This design was run with modified .lib files in place of the original ASAP7 PDK's. Gate delays, capacitances and power were changed (see the excerpt below), so these are not the results of the original ASAP7. The PDK's .lef, .gds and wire RC files are unchanged.

### config.mk
export PLATFORM = asap7
export DESIGN_NAME = uart_rx
export DESIGN_NICKNAME = d
export VERILOG_FILES = /design/src/rtl/uart_pkg.sv /design/src/rtl/uart_sync.sv /design/src/rtl/uart_rx.sv
export SDC_FILE = /design/constraint.sdc
export NUM_CORES = 1
export LEC_CHECK = 0
export BUFFER_PORTS_ARGS = -buffer_cell BUFx2_ASAP7_75t_R
export CORE_UTILIZATION = 39
export CORNER = TC
export DETAILED_ROUTE_END_ITERATION = 8
export SYNTH_ARGS = -nofsm -noshare
export SYNTH_HDL_FRONTEND = slang
export SYNTH_SLANG_ARGS = --single-unit
export TC_NLDM_LIB_FILES = /design/modified/asap7sc7p5t_AO_RVT_TT_nldm_211120.lib /design/modified/asap7sc7p5t_INVBUF_RVT_TT_nldm_220122.lib /design/modified/asap7sc7p5t_OA_RVT_TT_nldm_211120.lib /design/modified/asap7sc7p5t_SIMPLE_RVT_TT_nldm_211120.lib /design/modified/asap7sc7p5t_SEQ_RVT_TT_nldm_220123.lib
### constraint.sdc
# times in ps, capacitances in fF
create_clock -name i_clk -period 260 [get_ports i_clk]
set_clock_uncertainty 5 [all_clocks]
set_input_delay 0 -clock i_clk [delete_from_list [all_inputs] [get_ports i_clk]]
set_output_delay 0 -clock i_clk [all_outputs]
set_load 1 [all_outputs]
### src/rtl/uart_pkg.sv
// uart_pkg: state encoding and baud-rate helper shared by both ends of the UART link
package uart_pkg;

   typedef enum logic [1:0] {IDLE, START, DATA, STOP} uart_state_t;

   function automatic int clks_per_bit(input int clk_freq, input int baudrate);
      return clk_freq / baudrate;
   endfunction

endpackage

### src/rtl/uart_sync.sv
// uart_sync: two-flop synchronizer for one asynchronous input
//   i_clk   : clock, rising edge
//   i_rst_n : synchronous active-low reset, loads RST_VAL into both flops
//   i_d     : asynchronous input
//   o_q     : synchronized output
module uart_sync #(
   parameter logic RST_VAL = 1'b1
) (
   input  logic i_clk,
   input  logic i_rst_n,
   input  logic i_d,
   output logic o_q
);

   logic r_meta;
   logic r_q;

   always_ff @(posedge i_clk) begin
      if (!i_rst_n) begin
         r_meta <= RST_VAL;
         r_q    <= RST_VAL;
      end else begin
         r_meta <= i_d;
         r_q    <= r_meta;
      end
   end

   assign o_q = r_q;

endmodule

### src/rtl/uart_rx.sv
// uart_rx: 8N1-style serial receiver, LSB first, mid-bit sampling
//   i_clk          : clock, rising edge
//   i_rst_n        : synchronous active-low reset
//   i_rx_line      : serial line, idle high, asynchronous to i_clk
//   o_receive_data : last good word, held until the next good frame
//   o_rx_ready     : one-cycle pulse when o_receive_data is updated
//   o_frame_error  : one-cycle pulse when the stop bit is sampled low
//   o_busy         : high while a frame is in progress
module uart_rx
   import uart_pkg::*;
#(
   parameter int CLK_FREQ   = 1036800,
   parameter int BAUDRATE   = 115200,
   parameter int DATA_WIDTH = 7
) (
   input  logic                  i_clk,
   input  logic                  i_rst_n,
   input  logic                  i_rx_line,
   output logic [DATA_WIDTH-1:0] o_receive_data,
   output logic                  o_rx_ready,
   output logic                  o_frame_error,
   output logic                  o_busy
);

   localparam int CPB  = clks_per_bit(CLK_FREQ, BAUDRATE);
   localparam int HALF = CPB / 2;
   localparam int CW   = $clog2(CPB);
   localparam int BW   = $clog2(DATA_WIDTH + 1);
   localparam logic [CW-1:0] HALF_M1 = CW'(HALF - 1);
   localparam logic [CW-1:0] CPB_M1  = CW'(CPB - 1);
   localparam logic [BW-1:0] LAST    = BW'(DATA_WIDTH - 1);

   uart_state_t           r_state, w_next;
   logic [CW-1:0]         r_baud, w_baud_nxt;
   logic [BW-1:0]         r_bit, w_bit_nxt;
   logic [DATA_WIDTH-1:0] r_shift, w_shift_nxt;
   logic [DATA_WIDTH-1:0] r_data, w_data_nxt;
   logic                  r_ready, w_ready_nxt;
   logic                  r_ferr, w_ferr_nxt;
   logic                  r_prev;
   logic                  w_sync;
   logic                  w_fall;

   uart_sync #(.RST_VAL(1'b1)) u_sync (
      .i_clk   (i_clk),
      .i_rst_n (i_rst_n),
      .i_d     (i_rx_line),
      .o_q     (w_sync)
   );

   // A line held low never produces a 1->0 transition, so a break cannot retrigger.
   assign w_fall = r_prev & ~w_sync;

   always_ff @(posedge i_clk) begin
      if (!i_rst_n) begin
         r_state <= IDLE;
         r_baud  <= '0;
         r_bit   <= '0;
         r_shift <= '0;
         r_data  <= '0;
         r_ready <= 1'b0;
         r_ferr  <= 1'b0;
         r_prev  <= 1'b1;
      end else begin
         r_state <= w_next;
         r_baud  <= w_baud_nxt;
         r_bit   <= w_bit_nxt;
         r_shift <= w_shift_nxt;
         r_data  <= w_data_nxt;
         r_ready <= w_ready_nxt;
         r_ferr  <= w_ferr_nxt;
         r_prev  <= w_sync;
      end
   end

   always_comb begin
      w_next      = r_state;
      w_baud_nxt  = r_baud + 1'b1;
      w_bit_nxt   = r_bit;
      w_shift_nxt = r_shift;
      w_data_nxt  = r_data;
      w_ready_nxt = 1'b0;
      w_ferr_nxt  = 1'b0;
      case (r_state)
         IDLE: begin
            w_baud_nxt = '0;
            w_bit_nxt  = '0;
            w_next     = w_fall ? START : IDLE;
         end
         START: if (r_baud == HALF_M1) begin
            w_baud_nxt = '0;
            w_bit_nxt  = '0;
            w_next     = w_sync ? IDLE : DATA;
         end
         DATA: if (r_baud == CPB_M1) begin
            w_baud_nxt  = '0;
            w_shift_nxt = DATA_WIDTH'({w_sync, r_shift} >> 1);
            w_bit_nxt   = r_bit + 1'b1;
            w_next      = (r_bit == LAST) ? STOP : DATA;
         end
         STOP: if (r_baud == CPB_M1) begin
            // Leaving at mid-stop-bit lets a start bit follow with no idle gap.
            w_baud_nxt  = '0;
            w_next      = IDLE;
            w_ready_nxt = w_sync;
            w_ferr_nxt  = ~w_sync;
            w_data_nxt  = w_sync ? r_shift : r_data;
         end
         default: w_next = IDLE;
      endcase
   end

   assign o_receive_data = r_data;
   assign o_rx_ready     = r_ready;
   assign o_frame_error  = r_ferr;
   assign o_busy         = (r_state != IDLE);

endmodule

### asap7_excerpts/config.mk
# From asap7/config.mk (excerpt)
# A value set with ?= is a default, which the design's own settings replace.
export DONT_USE_CELLS          = *x1p*_ASAP7* *xp*_ASAP7*
export DONT_USE_CELLS          += SDF* ICG*
export MIN_ROUTING_LAYER       ?= M2
export MIN_CLK_ROUTING_LAYER   ?= M4
export MAX_ROUTING_LAYER       ?= M7
### asap7_excerpts/tech.lef
# From asap7/lef/asap7_tech_1x_201209.lef (excerpt)
LAYER M1
  TYPE ROUTING ;
  DIRECTION VERTICAL ;
  PITCH 0.036 ;
  WIDTH 0.018 ;
END M1
LAYER M2
  TYPE ROUTING ;
  DIRECTION HORIZONTAL ;
  WIDTH 0.018 ;
  PITCH 0.045 0.036 ;
END M2
LAYER M3
  TYPE ROUTING ;
  DIRECTION VERTICAL ;
  PITCH 0.036 ;
  WIDTH 0.018 ;
END M3
LAYER M4
  TYPE ROUTING ;
  DIRECTION HORIZONTAL ;
  PITCH 0.048 ;
  WIDTH 0.024 ;
END M4
LAYER M5
  TYPE ROUTING ;
  DIRECTION VERTICAL ;
  PITCH 0.048 ;
  WIDTH 0.024 ;
END M5
LAYER M6
  TYPE ROUTING ;
  DIRECTION HORIZONTAL ;
  PITCH 0.064 ;
  WIDTH 0.032 ;
END M6
LAYER M7
  TYPE ROUTING ;
  DIRECTION VERTICAL ;
  PITCH 0.064 ;
  WIDTH 0.032 ;
  TYPE ROUTING ;
  DIRECTION VERTICAL ;
END M7
# From asap7/lef/asap7sc7p5t_28_R_1x_220121a.lef (excerpt)
SITE asap7sc7p5t
  CLASS CORE ;
  SIZE 0.054 BY 0.270 ;
END asap7sc7p5t
### asap7_excerpts/setRC.tcl
# From asap7/setRC.tcl (excerpt)
# Resistance in kohm and capacitance in fF, per um of wire. Final timing uses extracted values instead.
set_layer_rc -layer M2 -resistance 4.62311E-02 -capacitance 1.84542E-01
set_layer_rc -layer M3 -resistance 3.63251E-02 -capacitance 1.53955E-01
set_layer_rc -layer M4 -resistance 2.03083E-02 -capacitance 1.89434E-01
set_layer_rc -layer M5 -resistance 1.93005E-02 -capacitance 1.71593E-01
set_layer_rc -layer M6 -resistance 1.18619E-02 -capacitance 1.76146E-01
set_layer_rc -layer M7 -resistance 1.25311E-02 -capacitance 1.47030E-01
set_wire_rc -signal -resistance 3.23151E-02 -capacitance 1.73323E-01
set_wire_rc -clock -resistance 5.13971E-02 -capacitance 1.44549E-01
### asap7_excerpts/modified/cells.lib
/* modified .lib (not the original values) */
/* Excerpt of the modified library that the flow read. Cells: for some kinds of gate, the type with
   the most total area after synthesis (run 1). Some cells of the worst setup path after layout (run
   1) are included. Some of that path's arcs have their delay table, with only the index points near
   the path's slews and loads. Where several tables fit an arc's edges, the slowest sets its delay;
   tables that set no delay on this path are left out. Further tables are examples, with their first
   few index points only. Units and nominal conditions, the same in each file, are given once.
   Everything else is left out. */
/* /design/modified/asap7sc7p5t_AO_RVT_TT_nldm_211120.lib (modified) */
library (asap7sc7p5t_AO_RVT_TT_nldm_211120) {
  delay_model : table_lookup;
  capacitive_load_unit (1,ff);
  leakage_power_unit : "1pW";
  time_unit : "1ps";
  voltage_unit : "1V";
  nom_voltage : 0.7;
  lu_table_template (delay_template_7x7_x1) {
    variable_1 : input_net_transition;
    variable_2 : total_output_net_capacitance;
  }
  cell (AOI21x1_ASAP7_75t_R) {
    area : 0.11664;
    leakage_power () {
      value : 177.743;
    }
    pin (Y) {
      direction : output;
      function : "(!A1 * !B) + (!A2 * !B)";
      timing () {
        related_pin : "A1";
        timing_sense : negative_unate;
        timing_type : combinational;
        cell_rise (delay_template_7x7_x1) {
          index_1 ("5, 10");
          index_2 ("0.36, 0.72");
          values ( \
            "9.70431, 11.5191", \
            "11.1856, 12.9832" \
          );
        }
      }
    }
    pin (A1) {
      direction : input;
      capacitance : 1.00127;
      rise_capacitance : 0.988947;
      fall_capacitance : 1.00127;
    }
    pin (A2) {
      direction : input;
      capacitance : 0.86696;
      rise_capacitance : 0.86696;
      fall_capacitance : 0.866219;
    }
    pin (B) {
      direction : input;
      capacitance : 1.02093;
      rise_capacitance : 1.02093;
      fall_capacitance : 1.01916;
    }
  }
}
/* /design/modified/asap7sc7p5t_INVBUF_RVT_TT_nldm_220122.lib (modified) */
library (asap7sc7p5t_INVBUF_RVT_TT_nldm_211120) {
  lu_table_template (delay_template_7x7_x1) {
    variable_1 : input_net_transition;
    variable_2 : total_output_net_capacitance;
  }
  cell (BUFx3_ASAP7_75t_R) {
    area : 0.08748;
    pin (Y) {
      direction : output;
      function : "A";
      timing () {
        related_pin : "A";
        timing_sense : positive_unate;
        timing_type : combinational;
        cell_fall (delay_template_7x7_x1) {
          index_1 ("10, 20");
          index_2 ("2.88, 5.76, 11.52, 23.04");
          values ( \
            "20.7721, 24.5668, 31.3062, 44.1305", \
            "24.4788, 28.2525, 34.8209, 47.6334" \
          );
        }
      }
    }
    pin (A) {
      direction : input;
      capacitance : 0.503672;
      rise_capacitance : 0.503672;
      fall_capacitance : 0.503653;
    }
  }
  cell (BUFx6f_ASAP7_75t_R) {
    area : 0.1458;
    leakage_power () {
      value : 499.312;
    }
    pin (Y) {
      direction : output;
      function : "A";
    }
    pin (A) {
      direction : input;
      capacitance : 0.962296;
      rise_capacitance : 0.961352;
      fall_capacitance : 0.962296;
    }
  }
  cell (INVx1_ASAP7_75t_R) {
    area : 0.04374;
    leakage_power () {
      value : 38.3691;
    }
    pin (Y) {
      direction : output;
      function : "!A";
    }
    pin (A) {
      direction : input;
      capacitance : 0.483544;
      rise_capacitance : 0.483544;
      fall_capacitance : 0.483325;
    }
  }
  cell (INVx3_ASAP7_75t_R) {
    area : 0.0729;
    pin (Y) {
      direction : output;
      function : "!A";
      timing () {
        related_pin : "A";
        timing_sense : negative_unate;
        timing_type : combinational;
        cell_fall (delay_template_7x7_x1) {
          index_1 ("20, 40");
          index_2 ("1.44, 2.88");
          values ( \
            "11.5728, 15.1632", \
            "15.0442, 20.0405" \
          );
        }
      }
    }
    pin (A) {
      direction : input;
      capacitance : 1.37815;
      rise_capacitance : 1.37728;
      fall_capacitance : 1.37815;
    }
  }
}
/* /design/modified/asap7sc7p5t_OA_RVT_TT_nldm_211120.lib (modified) */
library (asap7sc7p5t_OA_RVT_TT_nldm_211120) {
  lu_table_template (delay_template_7x7_x1) {
    variable_1 : input_net_transition;
    variable_2 : total_output_net_capacitance;
  }
  power_lut_template (power_template_7x7_x1) {
    variable_1 : input_transition_time;
    variable_2 : total_output_net_capacitance;
  }
  cell (OA211x2_ASAP7_75t_R) {
    area : 0.11664;
    leakage_power () {
      value : 117.25;
    }
    pin (Y) {
      direction : output;
      function : "(A1 * B * C) + (A2 * B * C)";
      timing () {
        related_pin : "B";
        timing_sense : positive_unate;
        timing_type : combinational;
        when : "(A1 * !A2 * C)";
        cell_rise (delay_template_7x7_x1) {
          index_1 ("10, 20, 40");
          index_2 ("1.44, 2.88, 5.76");
          values ( \
            "37.1707, 42.6381, 51.7757", \
            "40.3278, 45.7926, 54.9212", \
            "46.5633, 51.9273, 61.1079" \
          );
        }
      }
      internal_power () {
        related_pin : "C";
        when : "(!A1 * A2 * B)";
        rise_power (power_template_7x7_x1) {
          index_1 ("5, 10, 20");
          index_2 ("1.44, 2.88");
          values ( \
            "0.140487, 0.145102", \
            "0.139016, 0.143734", \
            "0.137968, 0.142324" \
          );
        }
      }
    }
    pin (A1) {
      direction : input;
      capacitance : 0.483211;
      rise_capacitance : 0.478292;
      fall_capacitance : 0.483211;
    }
    pin (A2) {
      direction : input;
      capacitance : 0.511739;
      rise_capacitance : 0.511484;
      fall_capacitance : 0.511739;
    }
    pin (B) {
      direction : input;
      capacitance : 0.389874;
      rise_capacitance : 0.389874;
      fall_capacitance : 0.383674;
    }
    pin (C) {
      direction : input;
      capacitance : 0.400409;
      rise_capacitance : 0.400409;
      fall_capacitance : 0.391897;
    }
  }
}
/* /design/modified/asap7sc7p5t_SIMPLE_RVT_TT_nldm_211120.lib (modified) */
library (asap7sc7p5t_SIMPLE_RVT_TT_nldm_211120) {
  lu_table_template (delay_template_7x7_x1) {
    variable_1 : input_net_transition;
    variable_2 : total_output_net_capacitance;
  }
  power_lut_template (power_template_7x7_x1) {
    variable_1 : input_transition_time;
    variable_2 : total_output_net_capacitance;
  }
  cell (AND4x1_ASAP7_75t_R) {
    area : 0.10206;
    leakage_power () {
      value : 83.8363;
    }
    pin (Y) {
      direction : output;
      function : "(A * B * C * D)";
      timing () {
        related_pin : "A";
        timing_sense : positive_unate;
        timing_type : combinational;
        cell_rise (delay_template_7x7_x1) {
          index_1 ("5, 10");
          index_2 ("0.72, 1.44");
          values ( \
            "25.8879, 29.9427", \
            "26.9974, 31.087" \
          );
        }
      }
    }
    pin (A) {
      direction : input;
      capacitance : 0.600566;
      rise_capacitance : 0.599398;
      fall_capacitance : 0.600566;
    }
    pin (B) {
      direction : input;
      capacitance : 0.558046;
      rise_capacitance : 0.558046;
      fall_capacitance : 0.546581;
    }
    pin (C) {
      direction : input;
      capacitance : 0.554797;
      rise_capacitance : 0.554797;
      fall_capacitance : 0.541451;
    }
    pin (D) {
      direction : input;
      capacitance : 0.573457;
      rise_capacitance : 0.573457;
      fall_capacitance : 0.56035;
    }
  }
  cell (NAND2x1_ASAP7_75t_R) {
    area : 0.08748;
    leakage_power () {
      value : 137.766;
    }
    pin (Y) {
      direction : output;
      function : "(!A) + (!B)";
      timing () {
        related_pin : "B";
        timing_sense : negative_unate;
        timing_type : combinational;
        cell_rise (delay_template_7x7_x1) {
          index_1 ("10, 20, 40");
          index_2 ("0.72, 1.44");
          values ( \
            "11.1782, 14.4855", \
            "14.6392, 18.4579", \
            "19.5535, 24.7635" \
          );
        }
      }
      internal_power () {
        related_pin : "B";
        rise_power (power_template_7x7_x1) {
          index_1 ("5, 10");
          index_2 ("0.72, 1.44, 2.88");
          values ( \
            "0.207468, 0.215721, 0.222405", \
            "0.199306, 0.205772, 0.213251" \
          );
        }
      }
    }
    pin (A) {
      direction : input;
      capacitance : 0.881263;
      rise_capacitance : 0.881263;
      fall_capacitance : 0.849034;
    }
    pin (B) {
      direction : input;
      capacitance : 0.881395;
      rise_capacitance : 0.88007;
      fall_capacitance : 0.881395;
    }
  }
  cell (NOR2x1_ASAP7_75t_R) {
    area : 0.08748;
    leakage_power () {
      value : 111.605;
    }
    pin (Y) {
      direction : output;
      function : "(!A * !B)";
      timing () {
        related_pin : "A";
        timing_sense : negative_unate;
        timing_type : combinational;
        cell_rise (delay_template_7x7_x1) {
          index_1 ("5, 10, 20");
          index_2 ("0.72, 1.44, 2.88");
          values ( \
            "11.3953, 14.84, 21.6263", \
            "13.2414, 16.7134, 23.5349", \
            "16.1725, 20.0359, 26.894" \
          );
        }
      }
    }
    pin (A) {
      direction : input;
      capacitance : 0.730993;
      rise_capacitance : 0.703532;
      fall_capacitance : 0.730993;
    }
    pin (B) {
      direction : input;
      capacitance : 0.742541;
      rise_capacitance : 0.742541;
      fall_capacitance : 0.740738;
    }
  }
  cell (OR2x2_ASAP7_75t_R) {
    area : 0.08748;
    leakage_power () {
      value : 205.755;
    }
    pin (Y) {
      direction : output;
      function : "(A) + (B)";
    }
    pin (A) {
      direction : input;
      capacitance : 0.374971;
      rise_capacitance : 0.366639;
      fall_capacitance : 0.374971;
    }
    pin (B) {
      direction : input;
      capacitance : 0.385365;
      rise_capacitance : 0.385365;
      fall_capacitance : 0.384474;
    }
  }
  cell (OR5x1_ASAP7_75t_R) {
    area : 0.11664;
    pin (Y) {
      direction : output;
      function : "(A) + (B) + (C) + (D) + (E)";
      timing () {
        related_pin : "D";
        timing_sense : positive_unate;
        timing_type : combinational;
        cell_fall (delay_template_7x7_x1) {
          index_1 ("20, 40");
          index_2 ("0.72, 1.44");
          values ( \
            "44.4975, 48.7065", \
            "47.7984, 52.0196" \
          );
        }
      }
    }
    pin (A) {
      direction : input;
      capacitance : 0.382329;
      rise_capacitance : 0.382329;
      fall_capacitance : 0.38132;
    }
    pin (B) {
      direction : input;
      capacitance : 0.347554;
      rise_capacitance : 0.339035;
      fall_capacitance : 0.347554;
    }
    pin (C) {
      direction : input;
      capacitance : 0.346324;
      rise_capacitance : 0.337562;
      fall_capacitance : 0.346324;
    }
    pin (D) {
      direction : input;
      capacitance : 0.346791;
      rise_capacitance : 0.33821;
      fall_capacitance : 0.346791;
    }
    pin (E) {
      direction : input;
      capacitance : 0.374399;
      rise_capacitance : 0.365197;
      fall_capacitance : 0.374399;
    }
  }
  cell (XNOR2x2_ASAP7_75t_R) {
    area : 0.16038;
    leakage_power () {
      value : 264.921;
    }
    pin (Y) {
      direction : output;
      function : "(A * B) + (!A * !B)";
      timing () {
        related_pin : "A";
        timing_sense : positive_unate;
        timing_type : combinational;
        when : "B";
        cell_rise (delay_template_7x7_x1) {
          index_1 ("5, 10, 20");
          index_2 ("1.44, 2.88, 5.76");
          values ( \
            "27.7067, 32.3826, 40.4126", \
            "29.1675, 33.8428, 41.8744", \
            "32.012, 36.6718, 44.6735" \
          );
        }
      }
    }
    pin (A) {
      direction : input;
      capacitance : 0.719765;
      rise_capacitance : 0.716611;
      fall_capacitance : 0.719765;
    }
    pin (B) {
      direction : input;
      capacitance : 0.695858;
      rise_capacitance : 0.695858;
      fall_capacitance : 0.61847;
    }
  }
}
/* /design/modified/asap7sc7p5t_SEQ_RVT_TT_nldm_220123.lib (modified) */
library (asap7sc7p5t_SEQ_RVT_TT_nldm_220123) {
  lu_table_template (delay_template_7x7) {
    variable_1 : input_net_transition;
    variable_2 : total_output_net_capacitance;
  }
  power_lut_template (passive_power_template_7x1) {
    variable_1 : input_transition_time;
  }
  cell (DFFHQNx1_ASAP7_75t_R) {
    area : 0.2916;
    leakage_power () {
      value : 183.79;
    }
    pin (QN) {
      direction : output;
      function : "IQN";
      timing () {
        related_pin : "CLK";
        timing_sense : non_unate;
        timing_type : rising_edge;
        cell_rise (delay_template_7x7) {
          index_1 ("40, 80, 160");
          index_2 ("1.44, 2.88, 5.76");
          values ( \
            "68.3676, 77.1048, 91.7377", \
            "76.5384, 85.281, 99.9187", \
            "87.6707, 96.4155, 111.06" \
          );
        }
      }
    }
    pin (CLK) {
      direction : input;
      capacitance : 0.507968;
      rise_capacitance : 0.50768;
      fall_capacitance : 0.507968;
      internal_power () {
        when : "(!D * !QN)";
        fall_power (passive_power_template_7x1) {
          index_1 ("5, 10, 20");
          values ( \
            "0.453331, 0.45062, 0.44596" \
          );
        }
      }
    }
    pin (D) {
      direction : input;
      capacitance : 0.59794;
      rise_capacitance : 0.59794;
      fall_capacitance : 0.594605;
    }
    ff (IQN,IQNN) {
      clocked_on : "CLK";
      next_state : "!D";
    }
  }
}
# results with the modified .lib
**Word-level counts from Yosys, hierarchy flattened**

Index checks and enable logic that the tools add are counted.

- $add $sub $neg: 2
- Eq/ne operators: 9
- Mux-type cells: 13
- Bitwise operators: 2
- Reduce and logical (&&, ||, !) cells: 9

Operator list:

| cell | number |
|---|---|
| one-hot mux 4 bit (3 select lines) | 1 |
| AND reduction 3 bit | 4 |
| one-hot mux 3 bit (3 select lines) | 1 |
| 2-to-1 mux 2 bit | 4 |
| 2-to-1 mux 4 bit | 2 |
| one-hot mux 2 bit (4 select lines) | 1 |
| 2-to-1 mux 3 bit | 2 |
| != test 2 bit, second input constant | 3 |
| adder 4 x 1 -> 4 bit, second input constant | 1 |
| equality test 2 bit, second input constant | 2 |
| equality test 4 x 2 -> 1 bit, second input constant | 1 |
| equality test 4 bit, second input constant | 1 |
| adder 3 x 1 -> 3 bit, second input constant | 1 |
| equality test 3 bit, second input constant | 1 |
| nonzero test 3 bit | 1 |
| equality test 2 x 1 -> 1 bit, second input constant | 1 |
| zero test 2 bit | 1 |
| 2-to-1 mux 1 bit | 2 |
| AND reduction 2 bit | 1 |
| nonzero test 2 bit | 1 |
| OR reduction 2 bit | 1 |
| bitwise AND 1 bit | 1 |
| inverter 1 bit | 1 |

- Register bits: 28
- Bits of input ports: 3

**Longest topological paths before layout**

Gate-level depths: netlist (run 1).

- Depth after elaboration: 4
- Depth in mapped cells: 7
- Depth with buffers taken out: 4

**Cells and area by module**

Synthesis (run 1) repeated with hierarchy kept, for this count alone.

- Cell total of the unflattened synthesis: 141
- Area, all modules: 18.867 um^2

By module, submodules not included:

| module | instances | cells each | area an instance (um^2) | sequential area each (um^2) |
|---|---|---|---|---|
| uart_rx | 1 | 135 | 17.890 | 7.582 |
| uart_sync | 1 | 6 | 0.977 | 0.583 |

**Least setup slack after synthesis (run 1)**

No wires, ideal clock.

- Path type: flip-flop to flip-flop
- From: register r_state[0]
- To: register r_data[0], in the netlist o_receive_data[0]
- Data arrival time: 227.9 ps
- Required time: 232.2 ps
- Setup slack: 4.3 ps
- Cell stages (with the launch flop): 8
- Path through: DFFHQNx1 -> BUFx6f -> OR2x2 -> OR5x1 -> BUFx6f -> BUFx12f -> NAND2x1 -> OA211x2

- Longest elaborated chain between the ends: 2

RTL lines:

| element | line | source |
|---|---|---|
| from (decl) | uart_rx.sv:33 | `uart_state_t r_state, w_next;` |
| from (signal assigned) | uart_rx.sv:65 | `r_state <= w_next;` |
| equality test 2 bit | uart_rx.sv:84 | `case (r_state)` |
| AND reduction 3 bit (no line) | n/a |  |
| to (signal assigned) | uart_rx.sv:69 | `r_data <= w_data_nxt;` |
| to (decl) | uart_rx.sv:37 | `logic [DATA_WIDTH-1:0] r_data, w_data_nxt;` |

No other way between the ends.
A chain may end at the register's enable or synchronous reset.

**Worst setup path in the final report (run 1)**

- From: register r_state[0]
- To: register r_shift[1]

- Longest elaborated chain between the ends: 2

RTL lines:

| element | line | source |
|---|---|---|
| equality test 2 bit | uart_rx.sv:84 |  |
| AND reduction 2 bit (no line) | n/a |  |
| to (signal assigned) | uart_rx.sv:68 | `r_shift <= w_shift_nxt;` |
| to (decl) | uart_rx.sv:36 | `logic [DATA_WIDTH-1:0] r_shift, w_shift_nxt;` |

No other way between the ends.

**Use of the excerpt's cells after synthesis (run 1)**

Instances and area:

| cell | number | area of all instances (um^2) |
|---|---|---|
| DFFHQNx1 | 28 | 8.165 |
| NAND2x1 | 20 | 1.750 |
| OA211x2 | 15 | 1.750 |
| INVx1 | 22 | 0.962 |
| BUFx6f | 5 | 0.729 |
| AND4x1 | 5 | 0.510 |
| OR2x2 | 4 | 0.350 |
| NOR2x1 | 3 | 0.262 |
| AOI21x1 | 2 | 0.233 |
| OR5x1 | 2 | 0.233 |
| XNOR2x2 | 1 | 0.160 |
| INVx3 | 1 | 0.073 |
| other types (14) | 27 | 2.974 |
| all cells | 135 | 18.152 |

**Slew, load and delay along the final worst setup path (run 1)**

Extracted parasitics: loads include the wires, and delays are computed at the effective capacitance, not at the whole load.

- Path type: flip-flop to flip-flop
- Clock arrival at the launching flip-flop: 53.2 ps

Arcs:

| cell | arc | edges | wire delay to the input (ps) | slew at the input (ps) | output load (fF) | arc delay (ps) | output arrival (ps) |
|---|---|---|---|---|---|---|---|
| DFFHQNx1 | CLK to QN | rise to rise | 0.0 | 50.0 | 2.66 | 77.7 | 130.9 |
| INVx3 | A to Y | rise to fall | 0.2 | 39.2 | 2.66 | 19.0 | 150.1 |
| OR5x1 | D to Y | fall to fall | 0.1 | 20.9 | 1.29 | 47.9 | 198.1 |
| BUFx3 | A to Y | fall to fall | 0.1 | 19.1 | 9.36 | 31.6 | 229.9 |
| NAND2x1 | B to Y | fall to rise | 0.6 | 27.2 | 0.50 | 15.1 | 245.5 |
| OA211x2 | B to Y | rise to rise | 0.0 | 17.5 | 0.66 | 36.6 | 282.1 |

- Data arrival time: 282.2 ps
- Required time: 294.2 ps
- Setup slack: 12.0 ps

# results with the modified .lib
==> results.md, run 1 <==
Placement:
- Input and output buffers added on the ports amount to 12.
- The placer's final routability congestion estimate is 0.487.
- The HPWL reported at the end of detailed placement is 193 um.
- Once placement completed, the tool counted placed cells totaling 196.

Global routing:
- Entering global routing, the biggest net connects 21 pins.
- The number of global-route vias before repair is 1120.
- The aggregate global routing overflow is 0.
- The first global-routing pass estimated 486 um of wire.
- The overall routing resource usage is 4.81%.

Timing:
- Summed over all failing endpoints, the final setup total negative slack is 0 ps.
- The final-report max-slew violation count is 0.
- Setup repair after global routing left no endpoint under its margin.
- The minimum period implied by the final worst setup slack is 248 ps.
- The number of setup violations in the final report is 0.
- The worst pin sits at a relative slew slack of 81.2%.
- The top achievable clock speed is 4030 MHz.
- For the pin with the worst max-slew slack, the measured transition is 60.2 ps.
- The number of hold-slack violations in the final timing report was 0.
- The share of the clock period used by the worst path is 95.4%.

Worst setup path:
- The highest net fanout along the worst path is 12.
- STA classifies the critical path startpoint as a flop.
- At the worst endpoint, the arrival time is 282 ps.
- STA puts the critical path data required time at 294 ps.
- The startpoint identified for the worst register-to-register timing path is r_state[0]$_SDFFE_PN0P_.
- The worst setup path is captured at a flop.
- Measured in cells, the most critical reg-to-reg path has a length of 5.
- Across all register-to-register paths, the minimum setup slack is 12 ps.
- The endpoint of the worst register-to-register path is r_shift[1]$_SDFFE_PN0P_.
- The capturing element of the worst setup path is r_shift[1]$_SDFFE_PN0P_.
- The critical path in this run is classified as reg2reg.
- The critical path starts at r_state[0]$_SDFFE_PN0P_.

Hold path:
- The path class of the tightest hold or removal check is in2reg.

Synth:
- By count the netlist is led by DFFHQNx1_ASAP7_75t_R, INVx1_ASAP7_75t_R, NAND2x1_ASAP7_75t_R, OA211x2_ASAP7_75t_R.
- The cell area that synthesis handed to floorplanning was 18.2 um^2.
- Ranked by total cell area, the synthesized netlist is headed by DFFHQNx1_ASAP7_75t_R, NAND2x1_ASAP7_75t_R, OA211x2_ASAP7_75t_R.
- The number of nets in the synthesized netlist is 138.
- Synthesis instantiated 26 different standard cells from the library.
- DFFHQNx1_ASAP7_75t_R is the most common cell in the netlist.
- The number of warning messages in the yosys log is 1.
- Synthesis produced 135 cells.
- The cell accounting for the most synthesized area is DFFHQNx1_ASAP7_75t_R.
- Each instance of the synthesized netlist takes up on average 0.134 um^2.
- The synthesized design contains 28 register bits.
- In the synthesized netlist the dominant register cell turns out to be DFFHQNx1_ASAP7_75t_R.
- The share of async-settable or async-resettable flops after synthesis is 0%.
- The top cell type's share of synthesized area is 45.0%.
- For this run, the register share of the synthesized area comes to 45.0%.

Drt:
- For this run, design rule violations remaining after detail routing come to 0.
- In this run the remaining antenna-violating nets after routing total 0.
- The sum of routed wire length over all layers is 280 um.
- The first detailed-routing pass ran for 2 iterations.
- Dividing the detail-routed via count by the number of cells gives 5.88.
- The violation count after the first detailed-route iteration is 34.
- The via total after detailed routing is 1211.
- Dividing the detail-routed wire length by the instance count gives 1.36 um.

Pwr:
- The overall power is 0.169 mW.
- The switching power share of the total is 26.9%.
- The static leakage is 20.5 nW.
- Summed over all nets, the switching power comes to 0.0455 mW.
- The power per cell area is 8030 nW/um^2.
- Combinational cells account for 5.1% of the total power.
- Sequential cells burn 59.8% of the power.
- The internal power contribution is 0.123 mW.
- The clock network is responsible for 35.1% of the overall power.
- The maximum resistive drop on vdd is 2000 uV.

CTS:
- The master cell of the clock root buffer is BUFx2_ASAP7_75t_R.
- The number of levels the H-tree was split into is 1.
- The number of clock buffers added by TritonCTS is 3.
- Counting along the longest clock path gives a buffer depth of 2.
- Clock latency on the worst-skew pair, taken at its later pin, is 53 ps.
- The tree built by TritonCTS fans out to 28 sinks.
- Clock-pin slew was measured on the worst setup and hold paths at 50 ps.
- The number of hold buffers added after CTS was 5.
- The CTS tree is done.
- The post-cts resize count is 0.
- The buffers inserted during post-CTS setup optimization is 0.

Flow run:
- The count of max-cap constraint violations is 0.

Floorplan:
- The initialized floorplan defines 24 standard-cell rows.
- The die extent in y is 8.82 um.
- Pin placement for this block handled 13 I/O pins.
- The die covers 77.8 um^2.
- The core region area is 43.7 um^2.
- Measured along the x axis, the die boundary spans 8.82 um.
- Once the floorplan was initialized, standard cells occupied 41.5% of the core.

Final layout:
- The final net count is 162.
- Cells with a size suffix above 1 make up 38.0% of the layout.
- Compared with the post-synthesis result, the final layout area differs by 15.7%.
- The post-layout instance count excluding filler cells is 206.
- The count of antenna diodes in the layout is 0.

Run status:
- The run finished with clean final reports.
-- sequential cells by signal (all words and copies together), names as in the netlist --
name and count:
r_prev 1, r_bit 3, u_sync.r_meta 1, o_frame_error 1, o_rx_ready 1, r_shift 7
r_baud 4, u_sync.o_q 1, r_state 2, o_receive_data 7
-- worst min path at each step --
stage,startpoint,end,slack [ps],cells after the start
after global placement,i_rx_line,u_sync.r_meta$_SDFF_PN1_,19,2
after global routing,i_rst_n,o_frame_error$_SDFF_PN0_,2,3
final,i_rst_n,r_bit[0]$_SDFFE_PN0P_,1,4
after CTS,i_rx_line,u_sync.r_meta$_SDFF_PN1_,0.2,5
after detailed placement,i_rx_line,u_sync.r_meta$_SDFF_PN1_,19,2
after floorplan,i_rst_n,r_bit[1]$_SDFFE_PN0P_,15,2
-- per-stage QoR --
| stage | utilization [%] | hold WS, ps | worst slack [ps] | area, um^2 |
|---|---|---|---|---|
| floorplan | - | 14.5 | 4.34 | 18.2 |
| global placement | 46.1 | 19.4 | 22.1 | 20.1 |
| detailed placement | 46.1 | 19.4 | 18.7 | 20.1 |
| CTS | 47.9 | 0.217 | 12.0 | 20.9 |
| global route | 48.0 | 1.69 | 0.381 | 21.0 |
| finish | 48.0 | 1.15 | 12.0 | 21.0 |
-- power groups by stage --
stage	Clock, mW	Sequential [mW]	Combinational [mW]
final	0.0592	0.101	0.00865
after global routing	0.0637	0.101	0.00920
after CTS	0.0603	0.101	0.00847
after detailed placement	0	0.106	0.00752
after global placement	0	0.106	0.00749
after floorplan	0	0.106	0.00584
-- worst max-delay path, cell delays in order, from the launching register on --
cell	delay, ps
DFFHQNx1_ASAP7_75t_R	78
INVx3_ASAP7_75t_R	19
OR5x1_ASAP7_75t_R	48
BUFx3_ASAP7_75t_R	32
NAND2x1_ASAP7_75t_R	15
OA211x2_ASAP7_75t_R	37
-- placed cells by master (no fill, tap or decap), types with 2 or more instances in the layout --
cell type,Yosys,layout
OR4x1_ASAP7_75t_R,2,2
OAI21x1_ASAP7_75t_R,3,3
OA21x2_ASAP7_75t_R,5,5
INVx1_ASAP7_75t_R,22,22
AND4x1_ASAP7_75t_R,5,5
NOR2x1_ASAP7_75t_R,3,3
AND3x1_ASAP7_75t_R,2,2
NAND2x1_ASAP7_75t_R,20,20
BUFx2_ASAP7_75t_R,3,21
BUFx3_ASAP7_75t_R,0,9
OR5x1_ASAP7_75t_R,2,2
OA211x2_ASAP7_75t_R,15,15
AOI21x1_ASAP7_75t_R,2,2
OR2x2_ASAP7_75t_R,4,4
OR3x1_ASAP7_75t_R,4,4
DFFHQNx1_ASAP7_75t_R,28,28
-- metal layers --
metal  wire length, um  GRT usage [%]
M2                 121           11.0
M3                 133           9.22
M4                  17           1.44
M5                   8           1.73
M6                   0              0
M7                   0              0
-- layout make-up --
| type | instances | area [um^2] |
|---|---|---|
| clock buffers | 4 | 0.423 |
| fillers | 239 | 22.7 |
| inverters | 23 | 1.04 |
| multi-input cells | 75 | 7.74 |
| flip-flops and latches | 28 | 8.16 |
| well taps | 48 | 1.40 |
| repair buffers | 28 | 2.25 |
-- cells by family after synthesis --
kind of cell | synth area share (%)
AO/OA/AOI/OAI | 18.6
XOR/XNOR | 1.77
buffers and inverters | 12.4
flip-flops | 45.0
AND/OR/NAND/NOR | 22.2
Power figures use the tool's default switching activity.
==> inputs of run 2 (changes only) <==
--- a/config.mk
+++ b/config.mk
@@ -6,7 +6,7 @@
 export NUM_CORES = 1
 export LEC_CHECK = 0
 export BUFFER_PORTS_ARGS = -buffer_cell BUFx2_ASAP7_75t_R
-export CORE_UTILIZATION = 39
+export CORE_UTILIZATION = 41
 export CORNER = TC
 export DETAILED_ROUTE_END_ITERATION = 8
 export SYNTH_ARGS = -nofsm -noshare
# results with the modified .lib
==> results.md, run 2 (same netlist as run 1, synthesis figures left out) <==
Run status:
- The run finished with clean final reports.

Pwr:
- The power share of the clock group is 40.7%.
- Combinational logic burns 4.6% of the power.
- The reported net switching power is 0.0463 mW.
- The maximum resistive drop on vdd is 1920 uV.
- The internal power of the cells totals 0.138 mW.
- Of the total power, registers draw 54.7%.
- The power per cell area is 8760 nW/um^2.
- The analysis attributes to cell leakage a power of 20.7 nW.
- Of the total power, the share spent switching nets is 25.1%.

CTS:
- TritonCTS created 3 clock buffers.
- The number of levels the H-tree was split into is 1.
- The maximum count of clock buffers along a single path is 2.
- The total number of clock tree sinks is 28.
- The CTS tree is done.
- The number of gates resized after CTS was 0.
- After clock tree synthesis, the clock-pin slew on the worst setup and hold paths is 51 ps.
- Clock tree synthesis selected as its root buffer the cell BUFx2_ASAP7_75t_R.
- At the later pin of the worst-skew pair, clock insertion delay measures 53 ps.

Final layout:
- Leaving out fill and tap cells, the most frequent cell in the layout is DFFHQNx1_ASAP7_75t_R.
- The count of antenna diodes in the layout is 0.
- Relative to the synthesized area, the layout overhead comes to 16.1%.
- The final non-filler cell area is 21.1 um^2.
- The final net count is 160.
- The number of inserted filler cells in the final layout is 220.
- The fraction of layout cells with a size suffix above 1 is 37.2%.
- The finished layout holds 204 standard cells, fillers aside.
- The library cells used most frequently in the layout, excluding fill and tap cells, are DFFHQNx1_ASAP7_75t_R, INVx1_ASAP7_75t_R, NAND2x1_ASAP7_75t_R, BUFx2_ASAP7_75t_R, OA211x2_ASAP7_75t_R.

Drt:
- The via total after detailed routing is 1161.
- The number of remaining DRC errors is 0.
- The violation count after the first detailed-route iteration is 31.
- The post-detailed-route via-to-cell ratio is 5.69.
- The sum of routed wire length over all layers is 269 um.
- Before antenna repair, the detailed router went through 2 iterations.
- The final routed wire length divided by cell count is 1.32 um.
- The post-route antenna net violation count is 0.
- The sum of M3 wire segment lengths after detailed routing is 129 um.
- The M2 layer wirelength in the final routing is 120 um.
- The amount of wire on M4 after detailed routing is 13 um.

Global routing:
- The aggregate global routing overflow is 0.
- The first global-routing pass estimated 461 um of wire.
- The number of global-route vias before repair is 1075.
- Entering global routing, the biggest net connects 21 pins.
- The overall routing resource usage is 4.64%.

Timing:
- The final-report max-slew violation count came to 0.
- The top achievable clock speed is 4030 MHz.
- The normalized max-slew margin is 81.5%.
- After layout, the minimum clock period comes to 248 ps.
- After layout, the worst path uses 95.5% of the clock period.
- Across all hold checks on the routed design, the worst slack comes to 1.19 ps.
- The actual transition at the worst max-transition pin is 59.2 ps.
- The number of hold-slack violations in the final timing report is 0.
- After routing, the total negative slack on setup checks comes to 0 ps.
- Setup repair after global routing left no endpoint under its margin.
- The number of setup violations in the final report is 0.

Floorplan:
- The number of rows in the core area is 24.
- The die covers 74.9 um^2.
- The I/O pin count is 13.
- In this run the standard cell core region covers 42.7 um^2.
- The floorplan step set the die width to 8.65 um.
- For this configuration, the core starts out at a cell density of 42.5%.
- Measured along the y axis, the die boundary spans 8.65 um.

Hold path:
- The path class of the tightest hold or removal check is in2reg.
- The hold-critical path depth is 3.
- The worst hold path terminates at o_frame_error$_SDFF_PN0_.
- The startpoint identified for the worst hold timing path is i_rst_n.

Placement:
- The placed instance area is 20.1 um^2.
- The wire-length estimate of the detail-placed layout is 188 um.
- The number of instances in the placed design is 195.
- The number of buffer cells added on primary ports is 12.
- The placer's final routability congestion estimate is 0.486.

Worst setup path:
- In this run the worst path has a maximum fanout of 17.
- The number of buffers and inverters on the critical path is 2.
- The setup slack of the worst register-to-register path is 12 ps.
- The element type at the critical path start is a flop.
- The kind of critical path is reg2reg.
- Data on the critical path arrives at its endpoint at 284 ps.
- The master of the slowest instance on the critical path is DFFHQNx1_ASAP7_75t_R.
- Traced cell by cell, the critical path runs through INVx3 -> OR5x1 -> BUFx3 -> OA21x2 -> AOI211x1.
- In this run the critical register-to-register path is captured at r_bit[2]$_SDFFE_PN0P_.
- Counting cells, the worst reg-to-reg path comes to 5.
- At the worst endpoint, the required time is 296 ps.
- The startpoint of the worst register-to-register path is r_state[0]$_SDFFE_PN0P_.
- The delay of the slowest critical-path stage is 76 ps.
- The worst setup path is captured at a flop.
- Broken down by cell family, the worst path's largest delay share belongs to flip-flops.

Flow run:
- The count of max-cap constraint violations is 0.
run 2: worst max path at each step:
stage / from / end / slack (ps) / cells past startpoint
final: r_state[0]$_SDFFE_PN0P_ / r_bit[2]$_SDFFE_PN0P_ / 12 / 5
after global routing: r_state[0]$_SDFFE_PN0P_ / r_bit[2]$_SDFFE_PN0P_ / 5 / 5
after CTS: r_state[0]$_SDFFE_PN0P_ / r_bit[2]$_SDFFE_PN0P_ / 13 / 5
after detailed placement: r_state[0]$_SDFFE_PN0P_ / r_bit[2]$_SDFFE_PN0P_ / 17 / 5
after global placement: r_state[0]$_SDFFE_PN0P_ / r_bit[2]$_SDFFE_PN0P_ / 20 / 5
after floorplan: r_state[0]$_SDFFE_PN0P_ / o_receive_data[0]$_SDFFE_PN0P_ / 4 / 7
run 2: cell type report:
class | count | area [um^2] | area share (%)
inverter | 23 | 1.04 | 4.91
timing repair buffer | 26 | 2.08 | 9.89
clock buffer | 4 | 0.656 | 3.11
tap | 48 | 1.40 | 6.64
sequential | 28 | 8.16 | 38.7
multi-input combinational | 75 | 7.74 | 36.7
run 2: worst min-delay path, cell delays in order:
cell	delay, ps
BUFx2_ASAP7_75t_R	15
BUFx2_ASAP7_75t_R	32
AND5x1_ASAP7_75t_R	34
run 2: through the flow:
step / utilization [%] / setup WS (ps) / total power, mW
5_1_grt: 49.4 / 4.76 / 0.189
6_report: 49.4 / 11.8 / 0.185
2_1_floorplan: - / 4.34 / 0.112
4_1_cts: 49.4 / 12.6 / 0.185
3_5_place_dp: 47.0 / 16.9 / 0.113
3_3_place_gp: 47.0 / 19.6 / 0.113
run 2: per-layer routing:
metal / GRT usage [%] / vias up / part of all wire (%)
M1: - / 491 / -
M2: 11.0 / 626 / 45
M3: 8.89 / 36 / 48
M4: 1.20 / 8 / 4.8
M5: 1.48 / 0 / 1.9
M6: 0 / 0 / 0
M7: 0 / - / 0
run 2: timing repair:
action | 4_1_cts | 5_1_grt
endpoints found under the hold margin | 9 | 0
setup buffers | 0 | 0
hold buffers | 5 | 0
endpoints found under the setup margin | 0 | 0
run 2: power groups by stage:
stage                     combinational (mW)  sequential [mW]  clock, mW
final                                0.00853            0.101     0.0752
after global routing                 0.00899            0.101     0.0787
after CTS                            0.00852            0.101     0.0760
after detailed placement             0.00755            0.106          0
after global placement               0.00745            0.106          0
after floorplan                      0.00584            0.106          0
==> inputs of run 3 (changes only) <==
--- a/config.mk
+++ b/config.mk
@@ -6,9 +6,12 @@
 export NUM_CORES = 1
 export LEC_CHECK = 0
 export BUFFER_PORTS_ARGS = -buffer_cell BUFx2_ASAP7_75t_R
-export CORE_UTILIZATION = 41
+export CELL_PAD_IN_SITES_DETAIL_PLACEMENT = 2
+export CELL_PAD_IN_SITES_GLOBAL_PLACEMENT = 2
+export CORE_UTILIZATION = 35
 export CORNER = TC
 export DETAILED_ROUTE_END_ITERATION = 8
+export PLACE_DENSITY_LB_ADDON = 0.1
 export SYNTH_ARGS = -nofsm -noshare
 export SYNTH_HDL_FRONTEND = slang
 export SYNTH_SLANG_ARGS = --single-unit
# results with the modified .lib
==> results.md, run 3 (same netlist as run 1, synthesis figures left out) <==
Floorplan:
- The effective utilization at floorplan is 36.3%.
- The core region is 50.0 um^2.
- The die is 9.20 um wide.
- During I/O placement, the number of pins put on the boundary was 13.
- The number of rows in the core area is 26.
- The die extent in y is 9.20 um.
- The area of the die is 84.7 um^2.

Timing:
- The number of setup violations in the final report is 0.
- The number of hold-slack violations in the final timing report came to 0.
- Setup repair after global routing left no endpoint under its margin.
- The minimum period implied by the final worst setup slack is 249 ps.
- The top achievable clock speed is 4010 MHz.
- The final critical path takes up 95.9% of the cycle.
- The total negative setup slack is 0 ps.
- The worst hold-check slack is 1.90 ps.
- The final-report max-slew violation count is 0.
- At the pin with the least slew margin, the transition time is 60.5 ps.
- The normalized max-slew margin is 81.1%.

CTS:
- The register clock-pin slew on the reported worst setup and hold paths is 51 ps.
- Clock latency on the worst-skew pair, taken at its later pin, is 54 ps.
- The longest clock path from root to sink contains 2 buffers.
- CTS saw 28 sinks.
- TritonCTS built the clock tree.
- Clock tree synthesis selected as its root buffer the cell BUFx2_ASAP7_75t_R.
- The number of CTS-inserted buffers is 3.
- CTS built an H-tree with a depth of 1.
- Once the clock tree was built, the resizer swapped 0 gates to a different size.

Worst setup path:
- The worst path required time is 295 ps.
- For this run, the slowest stage of the critical path takes 80 ps.
- The element type at the critical path start is a flop.
- The data arrival time of the critical path is 284 ps.
- The worst register-to-register path ends at o_receive_data[4]$_SDFFE_PN0P_.
- The depth of the worst register-to-register path is 5.
- The kind of critical path is reg2reg.
- The cell class contributing the biggest share of worst-path delay is simple AND/OR/NAND/NOR gates.
- The largest individual stage delay along the critical path comes from the cell DFFHQNx1_ASAP7_75t_R.
- Walking the worst path, the cells encountered are OR2x2 -> OR5x1 -> BUFx6f -> NAND2x1 -> OA211x2.
- The number of buffers and inverters on the critical path is 1.
- The setup slack of the worst register-to-register path is 11 ps.
- The startpoint of the worst register-to-register path is r_state[0]$_SDFFE_PN0P_.
- STA classifies the critical path endpoint as a flop.
- In this run the worst path has a maximum fanout of 15.

Pwr:
- The overall power is 0.186 mW.
- The worst-case IR drop observed on VDD is 2080 uV.
- Power spread over the standard cell area amounts to 8620 nW/um^2.
- In this run the static leakage power is 21.6 nW.

Run status:
- The flow ran to the end, and the final reports show no timing, DRC or antenna violations.

Global routing:
- The largest net degree at the start of global routing is 21.
- Global routing used 11.0% of the available M2 tracks.
- The M4 track demand over resource in global routing is 1.47%.
- The aggregate global routing overflow is 0.
- For this run, global-route usage on M3 was measured as 11.2%.
- The first-pass GRT wire length is 570 um.
- The number of global-route vias before repair came to 1251.
- For this run, the total global-route usage over all layers was measured as 5.22%.
- The global routing stage identified its most utilized layer as M3.

Hold path:
- In this run the most critical hold path is launched from i_rst_n.
- The worst hold path belongs to the class in2reg.
- The worst hold path was traced through 3 stages.
- The endpoint of the worst hold path is o_frame_error$_SDFF_PN0_.

Flow run:
- The tool flagged a number of max-cap violations equal to 0.

Drt:
- The violation count after the first detailed-route iteration is 28.
- In this run the remaining antenna-violating nets after routing total 0.
- The number of search-and-repair iterations in the first detailed-routing pass is 2.
- Wires add up to 337 um.
- Dividing the detail-routed wire length by the instance count gives 1.59 um.
- In the routed design, unresolved DRC markers number 0.
- The post-detailed-route via-to-cell ratio is 5.62.
- For this block, the via count after detailed routing is 1192.

Final layout:
- The relative area change from synthesis to final layout is 19.0%.
- At the end of the flow, the number of nets in the layout was 164.
- The most common library cell in the layout ignoring fill and taps is DFFHQNx1_ASAP7_75t_R.
- In the layout the commonest cells are DFFHQNx1_ASAP7_75t_R, INVx1_ASAP7_75t_R, BUFx2_ASAP7_75t_R.
- The post-route netlist has 38.8% of its cells at a drive strength greater than 1.
- The count of antenna diodes in the layout is 0.

Placement:
- Detailed placement ended at an HPWL of 238 um.
- The count of buffers added on input and output ports is 12.
- The placer's final routability congestion estimate is 0.505.
## run 3: cell count changes in the layout (fill, tap and decap cells not counted)
cell                delta
BUFx3_ASAP7_75t_R      +2
BUFx6f_ASAP7_75t_R     +1
BUFx2_ASAP7_75t_R      +1
## run 3: how the worst max path moves through the flow
stage,startpoint,cells after the start,end,slack [ps]
2_1_floorplan,r_state[0]$_SDFFE_PN0P_,7,o_receive_data[0]$_SDFFE_PN0P_,4
3_3_place_gp,r_state[0]$_SDFFE_PN0P_,5,o_receive_data[6]$_SDFFE_PN0P_,21
3_5_place_dp,r_state[0]$_SDFFE_PN0P_,5,o_receive_data[6]$_SDFFE_PN0P_,16
4_1_cts,r_state[0]$_SDFFE_PN0P_,5,r_bit[2]$_SDFFE_PN0P_,6
5_1_grt,r_state[0]$_SDFFE_PN0P_,5,o_receive_data[4]$_SDFFE_PN0P_,3
6_report,r_state[0]$_SDFFE_PN0P_,5,o_receive_data[4]$_SDFFE_PN0P_,11
## run 3: per-layer routing
metal  routed length, um  share of wire (%)
M3                   175                 52
M6                     0                  0
M7                     0                  0
M5                     6                1.8
M2                   141                 42
M4                    13                3.9
## run 3: worst min-delay path, delay by kind of cell
kind / cells / cell delay, ps
AND/OR/NAND/NOR: 1 / 34
buffers and inverters: 2 / 50
## run 3: cell type report
type	instances	area (um^2)
clock buffer	4	0.656
fill	339	28.4
inverter	23	1.04
multi-input combinational	75	7.74
sequential	28	8.16
tap	52	1.52
timing repair buffer	30	2.48
## run 3: report_power, final
| group | total, mW | internal [mW] | switching, mW |
|---|---|---|---|
| Combinational | 0.00957 | 0.00404 | 0.00551 |
| Sequential | 0.101 | 0.100 | 0.000623 |
| Clock | 0.0755 | 0.0346 | 0.0409 |
## run 3: timing repair
item,in CTS,in global routing
setup buffers,0,1
hold buffers,6,0
endpoints found under the setup margin,0,1
endpoints found under the hold margin,9,0
## run 3: metrics by stage
stage	setup slack, ps	instances	instance area (um^2)	utilization [%]
3_3_place_gp	20.6	201	20.4	40.8
5_1_grt	2.65	212	21.6	43.2
2_1_floorplan	4.34	135	18.2	-
6_report	10.6	212	21.6	43.2
3_5_place_dp	15.6	201	20.4	40.8
4_1_cts	6.40	211	21.5	43.0
